File: src/rtl/pipeline_run_ctrl_pkg.sv
// Shared encodings for the pipeline run/step controller.
// Command and state values match the debug front end's command word.
package pipeline_run_ctrl_pkg;

    localparam int unsigned NB_CMD   = 2;
    localparam int unsigned NB_STATE = 3;

    typedef enum logic [NB_CMD-1:0] {
        CMD_PAUSE = 2'b00,
        CMD_RUN   = 2'b01,
        CMD_STEP  = 2'b10,
        CMD_CLEAR = 2'b11
    } cmd_e;

    typedef enum logic [NB_STATE-1:0] {
        ST_IDLE   = 3'd0,
        ST_RUN    = 3'd1,
        ST_STEP   = 3'd2,
        ST_DRAIN  = 3'd3,
        ST_HALTED = 3'd4,
        ST_CLEAR  = 3'd5
    } state_e;

endpackage

File: src/rtl/pipeline_run_ctrl_if.sv
// Command handshake and pipeline control bundle between debug front end and controller.
interface pipeline_run_ctrl_if #(
    parameter int unsigned NB_CYCLE = 32
);
    logic                i_cmd_valid;
    logic [1:0]          i_cmd;
    logic                o_cmd_ready;
    logic                i_halt_detected;
    logic                o_pipe_enable;
    logic                o_pipe_flush;
    logic                o_halted;
    logic                o_step_done;
    logic [NB_CYCLE-1:0] o_cycle_count;

    modport master (
        output i_cmd_valid, i_cmd, i_halt_detected,
        input  o_cmd_ready, o_pipe_enable, o_pipe_flush, o_halted, o_step_done, o_cycle_count
    );

    modport slave (
        input  i_cmd_valid, i_cmd, i_halt_detected,
        output o_cmd_ready, o_pipe_enable, o_pipe_flush, o_halted, o_step_done, o_cycle_count
    );
endinterface

File: src/rtl/pipe_cycle_counter.sv
// Saturating count of enabled pipeline clocks; synchronous clear.
module pipe_cycle_counter #(
    parameter int unsigned NB_CYCLE = 32
) (
    input  logic                i_clk,
    input  logic                i_rst,
    input  logic                i_clear,
    input  logic                i_enable,
    output logic [NB_CYCLE-1:0] o_count
);
    logic [NB_CYCLE-1:0] count_q;
    logic [NB_CYCLE-1:0] count_d;

    // Hold at all-ones instead of wrapping.
    always_comb begin
        count_d = count_q;
        if (i_clear) begin
            count_d = '0;
        end else if (i_enable && (count_q != {NB_CYCLE{1'b1}})) begin
            count_d = count_q + NB_CYCLE'(1);
        end
    end

    always_ff @(posedge i_clk) begin
        if (!i_rst) begin
            count_q <= '0;
        end else begin
            count_q <= count_d;
        end
    end

    assign o_count = count_q;
endmodule

File: src/rtl/pipeline_run_ctrl.sv
// Run/step/pause controller for the 5-stage pipeline with HALT drain and clear.
// Outputs are registered decodes of the next state, so they track the state register.
module pipeline_run_ctrl
    import pipeline_run_ctrl_pkg::*;
#(
    parameter int unsigned NB_CYCLE   = 32,
    parameter int unsigned PIPE_DEPTH = 4,
    parameter int unsigned NB_DRAIN   = 3
) (
    input  logic                 i_clk,
    input  logic                 i_rst,
    pipeline_run_ctrl_if.slave   bus
);
    state_e              state_q, state_d;
    logic [NB_DRAIN-1:0] drain_q, drain_d;
    logic                ready_q, ready_d;
    logic                enable_q, enable_d;
    logic                flush_q, flush_d;
    logic                halted_q, halted_d;
    logic                done_q, done_d;
    logic                accept;
    cmd_e                cmd;

    assign cmd    = cmd_e'(bus.i_cmd);
    assign accept = bus.i_cmd_valid && ready_q;

    // Next-state and registered output decode.
    always_comb begin
        state_d = state_q;
        drain_d = drain_q;
        unique case (state_q)
            ST_IDLE: begin
                if (accept) begin
                    unique case (cmd)
                        CMD_RUN:   state_d = ST_RUN;
                        CMD_STEP:  state_d = ST_STEP;
                        CMD_CLEAR: state_d = ST_CLEAR;
                        default:   state_d = ST_IDLE;
                    endcase
                end
            end
            ST_RUN: begin
                // HALT outranks any command presented in the same clock.
                if (bus.i_halt_detected) begin
                    state_d = ST_DRAIN;
                    drain_d = NB_DRAIN'(PIPE_DEPTH - 1);
                end else if (accept && (cmd == CMD_PAUSE)) begin
                    state_d = ST_IDLE;
                end else if (accept && (cmd == CMD_CLEAR)) begin
                    state_d = ST_CLEAR;
                end
            end
            ST_STEP: begin
                if (bus.i_halt_detected) begin
                    state_d = ST_DRAIN;
                    drain_d = NB_DRAIN'(PIPE_DEPTH - 1);
                end else begin
                    state_d = ST_IDLE;
                end
            end
            ST_DRAIN: begin
                if (drain_q == '0) begin
                    state_d = ST_HALTED;
                end else begin
                    drain_d = drain_q - NB_DRAIN'(1);
                end
            end
            ST_HALTED: begin
                if (accept && (cmd == CMD_CLEAR)) begin
                    state_d = ST_CLEAR;
                end
            end
            ST_CLEAR: state_d = ST_IDLE;
            default:  state_d = ST_IDLE;
        endcase

        ready_d  = (state_d == ST_IDLE) || (state_d == ST_RUN) || (state_d == ST_HALTED);
        enable_d = (state_d == ST_RUN) || (state_d == ST_STEP) || (state_d == ST_DRAIN);
        flush_d  = (state_d == ST_CLEAR);
        halted_d = (state_d == ST_HALTED);
        done_d   = (state_q == ST_STEP) && (state_d == ST_IDLE);
    end

    always_ff @(posedge i_clk) begin
        if (!i_rst) begin
            state_q  <= ST_IDLE;
            drain_q  <= '0;
            ready_q  <= 1'b1;
            enable_q <= 1'b0;
            flush_q  <= 1'b0;
            halted_q <= 1'b0;
            done_q   <= 1'b0;
        end else begin
            state_q  <= state_d;
            drain_q  <= drain_d;
            ready_q  <= ready_d;
            enable_q <= enable_d;
            flush_q  <= flush_d;
            halted_q <= halted_d;
            done_q   <= done_d;
        end
    end

    // Count is zeroed at the edge that ends the CLEAR clock.
    pipe_cycle_counter #(
        .NB_CYCLE (NB_CYCLE)
    ) u_cycle_counter (
        .i_clk    (i_clk),
        .i_rst    (i_rst),
        .i_clear  (flush_q),
        .i_enable (enable_q),
        .o_count  (bus.o_cycle_count)
    );

    assign bus.o_cmd_ready   = ready_q;
    assign bus.o_pipe_enable = enable_q;
    assign bus.o_pipe_flush  = flush_q;
    assign bus.o_halted      = halted_q;
    assign bus.o_step_done   = done_q;
endmodule
File: src/flat_wrapper.sv
// flat-port wrapper written by rule: the top's interface ports become plain ports
module pipeline_run_ctrl_flat import pipeline_run_ctrl_pkg::*;
#(
    parameter int unsigned NB_CYCLE   = 32,
    parameter int unsigned PIPE_DEPTH = 4,
    parameter int unsigned NB_DRAIN   = 3
)
  (i_clk, i_rst, bus_i_cmd_valid, bus_i_cmd, bus_i_halt_detected, bus_o_cmd_ready, bus_o_pipe_enable, bus_o_pipe_flush, bus_o_halted, bus_o_step_done, bus_o_cycle_count);
  pipeline_run_ctrl_if #(.NB_CYCLE(NB_CYCLE)) bus_i ();
  input  logic i_clk;
  input  logic i_rst;
  input wire logic [$bits(bus_i.i_cmd_valid)-1:0] bus_i_cmd_valid;
  input wire logic [$bits(bus_i.i_cmd)-1:0] bus_i_cmd;
  input wire logic [$bits(bus_i.i_halt_detected)-1:0] bus_i_halt_detected;
  output wire logic [$bits(bus_i.o_cmd_ready)-1:0] bus_o_cmd_ready;
  output wire logic [$bits(bus_i.o_pipe_enable)-1:0] bus_o_pipe_enable;
  output wire logic [$bits(bus_i.o_pipe_flush)-1:0] bus_o_pipe_flush;
  output wire logic [$bits(bus_i.o_halted)-1:0] bus_o_halted;
  output wire logic [$bits(bus_i.o_step_done)-1:0] bus_o_step_done;
  output wire logic [$bits(bus_i.o_cycle_count)-1:0] bus_o_cycle_count;
  assign bus_i.i_cmd_valid = bus_i_cmd_valid;
  assign bus_i.i_cmd = bus_i_cmd;
  assign bus_i.i_halt_detected = bus_i_halt_detected;
  assign bus_o_cmd_ready = bus_i.o_cmd_ready;
  assign bus_o_pipe_enable = bus_i.o_pipe_enable;
  assign bus_o_pipe_flush = bus_i.o_pipe_flush;
  assign bus_o_halted = bus_i.o_halted;
  assign bus_o_step_done = bus_i.o_step_done;
  assign bus_o_cycle_count = bus_i.o_cycle_count;
  pipeline_run_ctrl #(.NB_CYCLE(NB_CYCLE), .PIPE_DEPTH(PIPE_DEPTH), .NB_DRAIN(NB_DRAIN)) u_core (.i_clk(i_clk), .i_rst(i_rst), .bus(bus_i));
endmodule
File: config.mk
export PLATFORM = ihp-sg13g2
export DESIGN_NAME = pipeline_run_ctrl_flat
export DESIGN_NICKNAME = d
export VERILOG_FILES = /design/src/rtl/pipeline_run_ctrl_pkg.sv /design/src/rtl/pipeline_run_ctrl_if.sv /design/src/rtl/pipe_cycle_counter.sv /design/src/rtl/pipeline_run_ctrl.sv /design/src/flat_wrapper.sv
export SDC_FILE = /design/constraint.sdc
export NUM_CORES = 1
export LEC_CHECK = 0
export BUFFER_PORTS_ARGS = -buffer_cell sg13g2_buf_4
export CAP_MARGIN = 20
export CORE_ASPECT_RATIO = 2
export CORE_MARGIN = 18
export CORE_UTILIZATION = 25
export DETAILED_ROUTE_END_ITERATION = 6
export PLACE_DENSITY = 0.46
export SLEW_MARGIN = 10
export SYNTH_ARGS = -nofsm -noshare
export SYNTH_HDL_FRONTEND = slang
export SYNTH_SLANG_ARGS = --single-unit
File: constraint.sdc
create_clock -name i_clk -period 1.4 [get_ports i_clk]
set_clock_uncertainty 0.15 [all_clocks]
set_input_delay 0.07 -clock i_clk [delete_from_list [all_inputs] [get_ports i_clk]]
set_output_delay 0.07 -clock i_clk [all_outputs]
set_load 0.02 [all_outputs]
==> results of run 1 <==
## layout by cell type, fill, tap and decap left out, types with 2 or more instances in the layout
cell | netlist | final
nor3_1 | 4 | 3
dfrbpq_1 | 43 | 29
nand3b_1 | 3 | 3
and4_2 | 0 | 3
nor4_2 | 2 | 3
and3_1 | 2 | 2
dfrbpq_2 | 0 | 14
nand4_1 | 13 | 13
and4_1 | 6 | 3
nor4_1 | 3 | 2
buf_4 | 4 | 48
a21o_1 | 3 | 3
buf_2 | 2 | 5
buf_1 | 6 | 74
o21ai_1 | 40 | 40
nor2_1 | 15 | 15
inv_1 | 16 | 21
or3_1 | 22 | 22
tiehi | 1 | 43
and2_1 | 9 | 9
buf_8 | 3 | 16
a221oi_1 | 3 | 3
nor2b_1 | 3 | 3
nand2b_1 | 9 | 9
nand2_1 | 8 | 8
a21oi_2 | 0 | 6
a21oi_1 | 33 | 27
nand3_1 | 21 | 21
## cells by family (layout without fill, tap and decap cells)
logic type | after synthesis | after routing | share of synthesized area
buffers and inverters | 32 | 166 | 0.06563
DFF | 43 | 43 | 0.4733
AOI/OAI and AO/OA | 79 | 79 | 0.1671
and+or+nand+nor | 123 | 123 | 0.2850
muxes | 1 | 1 | 0.004077
other | 1 | 43 | 0.001631
xor gates and xnor gates | 1 | 1 | 0.003261
## worst max-delay path, cell delays in order (launching register included)
cell,delay [ns]
dfrbpq_2,0.19
buf_2,0.07
and4_1,0.17
and4_2,0.21
and4_2,0.26
nand4_1,0.12
a21oi_1,0.10
## power breakdown
group / total, uW / internal (uW) / switching (uW)
combinational: 229 / 99.4 / 129
sequential: 1760 / 1720 / 35.1
clock: 838 / 499 / 338
total: 2830 / 2320 / 503
## state kept, by name, indices dropped and copies added, names as in the netlist
name                            flops
u_core.drain_q                      3
u_core.bus.o_cmd_ready              1
u_core.bus.o_pipe_enable            1
u_core.bus.o_step_done              1
u_core.bus.o_halted                 1
u_core.u_cycle_counter.o_count     32
u_core.bus.o_pipe_flush             1
u_core.state_q                      3
## final timing paths
| path | slack, ns | depth (start not counted) | endpoint | startpoint |
|---|---|---|---|---|
| worst max register to register | -0.02 | 6 | u_core.u_cycle_counter.o_count[19] | u_core.u_cycle_counter.o_count[2] |
| worst max-delay path | -0.02 | 6 | u_core.u_cycle_counter.o_count[19] | u_core.u_cycle_counter.o_count[2] |
| worst min register to register | 0.13 | 1 | u_core.drain_q[2] | u_core.drain_q[2] |
| worst min-delay path | 0.04 | 4 | u_core.bus.o_cmd_ready | bus_i_halt_detected |
## final cells by class
| class | instances | area [um^2] |
|---|---|---|
| tie | 43 | 312.1 |
| sequential | 43 | 2132 |
| clock buffer | 11 | 226.8 |
| fill | 1185 | 11050 |
| clock inverter | 5 | 27.22 |
| timing repair buffer | 134 | 1491 |
| multi-input combinational | 204 | 2101 |
| inverter | 16 | 87.09 |
## per-layer routing
layer	GRT usage	wire length (um)
Metal2	0.1472	6396
Metal3	0.06203	3612
Metal4	0	39
Metal5	0	0
## per-stage QoR
stage | instance area, um^2 | setup TNS, ns | hold slack, ns | utilization | power [uW]
2_1_floorplan | 4781 | 0 | 0.09887 | - | 1923
5_1_grt | 6378 | -1.684 | 0.04878 | 0.3660 | 2933
4_1_cts | 6211 | -0.07059 | 0.02859 | 0.3564 | 2854
6_report | 6378 | -0.02115 | 0.03673 | 0.3660 | 2825
3_3_place_gp | 5841 | -0.9874 | 0.1322 | 0.3352 | 2003
3_5_place_dp | 5841 | -1.000 | 0.1252 | 0.3352 | 2002
## timing repair
item,in CTS,in global routing
resized for setup,11,18
setup buffers,12,6
setup endpoints to repair,25,31
hold buffers,1,0
hold endpoints to repair,1,0
pin swaps,19,23
==> out/qor.csv, run 1 <==
metric;value;unit
status;finished, violations left;
failed_checks;negative setup slack;
final_antenna_net_count;0;
pin_count;43;
max-slew-margin-rel;0.9025;
via_per_inst;5.322;
insertion_delay;0.18;ns
numPortBuffers;42;
netlist_instances;280;
synth.distinct_cells;31;
yosys.area.top_type_share;0.4733;
period_minus_slack;1.417;ns
ys_ff_latch;43;
area.growth.synth_to_final;43.29;%
cp_max_fo;5;
finalNonFillerCells;456;
start_kind;register;
finalHoldViolations;0;
rsz0062_at_grt;true;
syn_area;0.004451;mm^2
drive_above_1_share;0.2171;
dp_slack;-0.1092;ns
rows;49;
yosys.area.top_type;dfrbpq_1;
nNetsFinal;457;
cts_tree;built;
core;0.01743;mm^2
setup_violations;4;
floorplan.initialDensity;0.2554;
drv_slew;0;
globalRouteOverflowTotal;0;
fin_crit_sh;1.012;
ys.flop_type;dfrbpq_1;
path_clk_slew;0.03;ns
hp-class;in2reg;
dp.cells;425;
yosysWarnings;1;
antenna_found_initial;0;
wl_per_cell;22.04;um
synth_common_cells;dfrbpq_1 (43), o21ai_1 (40), a21oi_1 (33);
cp.required;1.29;ns
cts_num_sinks;43;
grt_pass1_vias;2448;
ir_drop;3732;uV
clockBufferDepth;2;
cts_buffers;9;
synthTopCellsByArea;dfrbpq_1 (47%), o21ai_1 (8.2%), a21oi_1 (6.7%);
grt_use_total;0.04946;
die_y;224.7;um
yosysMostFrequentCell;dfrbpq_1;
pwr_density_cell;443.0;mW/mm^2
cts_root_buffer;buf_8;
setup_slack;-0.01677;ns
seq_area_frac_synth;0.4733;
worstSetupPathType;reg2reg;
drc_errors;0;
grt_max_degree;9;
drt_iter0_markers;127;
post-dp-hpwl;7970;um
n_antenna_cell;0;
leakage;0.7147;uW
grt_pass1_wl;15930;um
firstDrtPassIters;4;
taps;0;
syn_avg_cell_area;15.90;um^2
endpoint_kind;register;
die_area;0.02929;mm^2
dr_total_vias;2427;
cap_violations;0;
arrival;1.31;ns
wirelength;10050;um
max_freq;705.8;MHz
worstMarginPinSlew;0.2445;ns
die_x;130.3;um
place.gp.congestion;0.4703;
drv_fanout;0;
htreeDepth;3;
Power figures use the tool's default switching activity.
==> run 2: changes to the inputs <==
Settings changed: PLACE_DENSITY 0.46 to 0.45.
==> out/qor.csv, run 2 (synthesis results as in run 1) <==
metric;value;unit
wl_per_cell;22.85;um
slowest_delay;0.19;ns
drt_iter0_markers;146;
tns;-0.1263;ns
path_clk_slew;0.03;ns
post-dp-hpwl;8157;um
pin_count;43;
area.growth.synth_to_final;40.97;%
ir_drop;3187;uV
rsz0062_at_grt;true;
drv_fanout;0;
leakage;0.7232;uW
setup_slack;-0.02333;ns
nNetsFinal;444;
status;finished, violations left;
antenna_found_initial;0;
rows;49;
die_x;130.3;um
worstMarginPinSlew;0.2525;ns
dp_slack;-0.07744;ns
grt_pass1_vias;2297;
setup_violations;11;
cp.required;1.30;ns
arrival;1.32;ns
grt_use_total;0.04942;
n_antenna_cell;0;
insertion_delay;0.17;ns
path_buf_inv;3;
rrSetupSlack;-0.02;ns
drv_slew;0;
crit_path_top_delay_cell;dfrbpq_2;
grt_pass1_wl;15750;um
htreeDepth;3;
drc_errors;0;
cpLargestDelayFamily;simple AND/OR/NAND/NOR gates;
worstSetupPathType;reg2reg;
wirelength;10120;um
clockBufferDepth;2;
final_antenna_net_count;0;
crit_top_cell;nand3_1;
max_freq;702.6;MHz
firstDrtPassIters;4;
floorplan.initialDensity;0.2554;
dr_total_vias;2405;
place.gp.congestion;0.4813;
die_y;224.7;um
cp_cell_sequence;buf_1 -> nand3_1 -> nor4_2 -> nand3_1 -> buf_8 -> buf_4 -> or3_1 -> a21oi_2;
via_per_inst;5.429;
dp.cells;417;
grt_max_degree;9;
start_kind;register;
die_area;0.02929;mm^2
cts_tree;built;
cts_buffers;9;
finalHoldViolations;0;
fin_crit_sh;1.017;
endpoint_kind;register;
numPortBuffers;42;
globalRouteOverflowTotal;0;
drive_above_1_share;0.2212;
final_common_cell;buf_1;
largest_register_ffs;32;
max-slew-margin-rel;0.8993;
final_cell_mix;buf_1 (60), buf_4 (46), tiehi (43);
cap_violations;0;
period_minus_slack;1.423;ns
finish.utilization;0.3601;
failed_checks;negative setup slack;
pwr_density_cell;452.6;mW/mm^2
hp-class;in2reg;
cts_root_buffer;buf_8;
cts_hold_buf;0;
taps;0;
fin_total_pwr;2840;uW
core;0.01743;mm^2
cts_num_sinks;43;
finalNonFillerCells;443;
cp_max_fo;8;
-- run 2: changes by cell type in the layout (fill, tap and decap cells not counted) --
cell,before,now
a21oi_2,6,5
buf_4,48,46
and4_2,3,2
buf_1,74,60
nor2_1,15,14
and4_1,3,4
dfrbpq_2,14,12
buf_8,16,17
dlygate4sd3_1,1,0
nor2_2,0,1
a21oi_1,27,28
buf_2,5,8
dfrbpq_1,29,31
-- run 2: cell type report --
cell class / instances / area, um^2
clock inverters: 5 / 27.22
clock buffers: 11 / 226.8
tie cells: 43 / 312.1
inverters: 16 / 87.09
flip-flops and latches: 43 / 2128
fillers: 1175 / 11150
repair buffers: 121 / 1395
multi-input cells: 204 / 2097
-- run 2: tightest hold or removal path: cells and delay by family --
kind                   cells  cell delay [ns]
AO/OA/AOI/OAI              2             0.14
buffers and inverters      1             0.07
AND/OR/NAND/NOR            1             0.05
-- run 2: timing repair --
| action | CTS | global route |
|---|---|---|
| setup endpoints to repair | 22 | 31 |
| pin swaps | 13 | 30 |
| gates resized for setup | 13 | 14 |
| setup buffers | 4 | 7 |
-- run 2: path summary, 6_finish.rpt --
check                                           from                                  to  cells after the start
setup / recovery  u_core.u_cycle_counter.o_count[12]  u_core.u_cycle_counter.o_count[21]                      8
hold / removal                   bus_i_halt_detected              u_core.bus.o_cmd_ready                      4
setup reg to reg  u_core.u_cycle_counter.o_count[12]  u_core.u_cycle_counter.o_count[21]                      8
hold reg to reg                    u_core.drain_q[2]                   u_core.drain_q[2]                      1
-- run 2: report_power, final --
group | switching, uW | internal [uW] | total, uW
logic | 137 | 99.1 | 236
registers | 35.1 | 1720 | 1760
clock network | 346 | 499 | 846
total | 518 | 2320 | 2840
-- run 2: metrics by stage --
stage / hold slack, ns / instance area, um^2
CTS: 0.03521 / 6140
floorplan: 0.09887 / 4781
finish: 0.04404 / 6274
global placement: 0.1238 / 5799
detailed placement: 0.1319 / 5799
global route: 0.06026 / 6274
-- run 2: layer usage --
metal   global-route usage  routed length [um]  vias up
Metal3             0.06084                3616       32
Metal2              0.1473                6353     1039
Metal4            0.001277                 153        0
Metal5                   0                   0        -
Metal1                   -                   -     1334
==> run 3: changes to the inputs <==
Settings changed: ABC_CLOCK_PERIOD_IN_PS set to 1400, SYNTH_HIERARCHICAL set to 1.
==> out/qor.csv, run 3 <==
metric;value;unit
arrival;1.30;ns
yosys.area.top_type;dfrbpq_1;
die_area;0.02804;mm^2
final_common_cell;buf_1;
syn_area;0.004209;mm^2
cap_violations;0;
wl_metal3;3464;um
die_x;127.8;um
worstSetupPathType;reg2reg;
max_freq;717.2;MHz
firstDrtPassIters;4;
final_antenna_net_count;0;
yosysWarnings;5;
syn_avg_cell_area;16.77;um^2
drv_slew;0;
drive_above_1_share;0.2488;
cp_max_fo;8;
top_layer;Metal4;
setup_violations;0;
status;finished, final reports clean;
pwr_density_cell;455.9;mW/mm^2
globalRouteOverflowTotal;0;
via_per_inst;5.555;
wl_metal2;5851;um
drt_iter0_markers;141;
endpoint_kind;register;
yosysMostFrequentCell;dfrbpq_1;
numPortBuffers;42;
netlist_instances;251;
cts_root_buffer;buf_8;
clockBufferDepth;2;
wl_per_cell;23.36;um
finalHoldViolations;0;
fin_crit_sh;0.9960;
hp-class;in2reg;
floorplan.initialDensity;0.2544;
htreeDepth;3;
fillCellCount;1120;
max-slew-margin-rel;0.9028;
dr_total_vias;2344;
synth_compound_area_frac;0.1190;
n_antenna_cell;0;
synth.mux.area_fraction;0.01293;
synth.distinct_cells;32;
cts_tree;built;
path_clk_slew;0.03;ns
ir_drop;2940;uV
synthTopCellsByArea;dfrbpq_1 (50%), a21oi_1 (5.0%), nor2_1 (4.8%);
worstMarginPinSlew;0.2436;ns
pin_count;43;
insertion_delay;0.18;ns
drc_errors;0;
wl_metal4;544;um
yosys.area.top_type_share;0.5004;
grt_use_total;0.05025;
cp.required;1.30;ns
synth-simple-area-share;0.2966;
grt_pass1_vias;2193;
synth_comb_area_leader;simple AND/OR/NAND/NOR gates;
die_y;219.5;um
final_cell_mix;buf_1 (60), buf_4 (43), tiehi (43);
period_minus_slack;1.394;ns
synth_xor_area_frac;0.03793;
rrSetupSlack;0.006;ns
post-dp-hpwl;7762;um
grt_pass1_wl;15000;um
largest_register_ffs;32;
nNetsFinal;423;
synth_common_cells;dfrbpq_1 (43), nor2_1 (28), a21oi_1 (23);
taps;0;
area.growth.synth_to_final;45.17;%
seq_area_frac_synth;0.5004;
cts_num_sinks;43;
wirelength;9860;um
leakage;0.6729;uW
grt_max_degree;9;
dpl-instance-area;0.005518;mm^2
rsz0062_at_grt;true;
place.gp.congestion;0.4782;
start_kind;register;
drv_fanout;0;
finalInstanceArea;0.006111;mm^2
ys.flop_type;dfrbpq_1;
cts_buffers;9;
ys_ff_latch;43;
rows;48;
antenna_found_initial;0;
finish.utilization;0.3693;
core;0.01655;mm^2
## run 3: area by class of cell
type,instances,area [um^2],share of cell area
tie cells,43,312.1,0.05107
inverters,12,65.32,0.01069
clock buffers,11,226.8,0.03711
clock inverters,5,27.22,0.004454
multi-input cells,188,2056,0.3364
repair buffers,120,1297,0.2123
flip-flops and latches,43,2126,0.3480
## run 3: critical path, stage by stage (launching register included)
cell and delay [ns]:
dfrbpq_1 0.18, nand4_1 0.17, buf_4 0.14, nor4_2 0.14, nand4_1 0.13, buf_2 0.14, or3_1 0.16, a21oi_1 0.07
## run 3: metrics by stage
stage / setup WS [ns] / total power (uW) / hold slack, ns / TNS, ns / instances
detailed placement: -0.04447 / 1952 / 0.1055 / -0.2575 / 385
floorplan: 0.001599 / 1859 / 0.01316 / 0 / 292
global route: -0.08733 / 2895 / 0.06629 / -1.165 / 422
finish: 0.005609 / 2786 / 0.05773 / 0 / 422
global placement: -0.04190 / 1952 / 0.09950 / -0.1175 / 385
CTS: -0.01591 / 2812 / 0.04744 / -0.04535 / 407
## run 3: where the power goes
group,internal [uW],total (uW),switching (uW)
Clock,499,847,347
Sequential,1720,1740,21.4
Combinational,84.4,202,118
Total,2300,2790,487
## run 3: cells by family after synthesis
kind of cell	after synthesis
and+or+nand+nor	125
AOI/OAI and AO/OA	49
DFF	43
buffers and inverters	18
xor gates and xnor gates	11
muxes	3
other	2
## run 3: timing repair
item | CTS | global route
gates resized for setup | 2 | 30
hold buffers | 1 | 0
pin swaps | 7 | 26
endpoints found under the hold margin | 4 | 0
setup buffers | 5 | 15
setup endpoints to repair | 19 | 33
## run 3: worst paths after layout
kind | depth (start not counted) | from | end
setup / recovery | 7 | u_core/u_cycle_counter/o_count[11] | u_core/u_cycle_counter/o_count[28]
hold / removal | 3 | bus_i_halt_detected | u_core/bus.o_step_done
setup reg to reg | 7 | u_core/u_cycle_counter/o_count[11] | u_core/u_cycle_counter/o_count[28]
hold reg to reg | 2 | u_core/u_cycle_counter/o_count[13] | u_core/u_cycle_counter/o_count[13]
## run 3: per-layer routing
| layer | vias up | track usage |
|---|---|---|
| Metal5 | - | 0 |
| Metal4 | 0 | 0.0006633 |
| Metal3 | 94 | 0.06385 |
| Metal2 | 1002 | 0.1454 |
| Metal1 | 1248 | - |
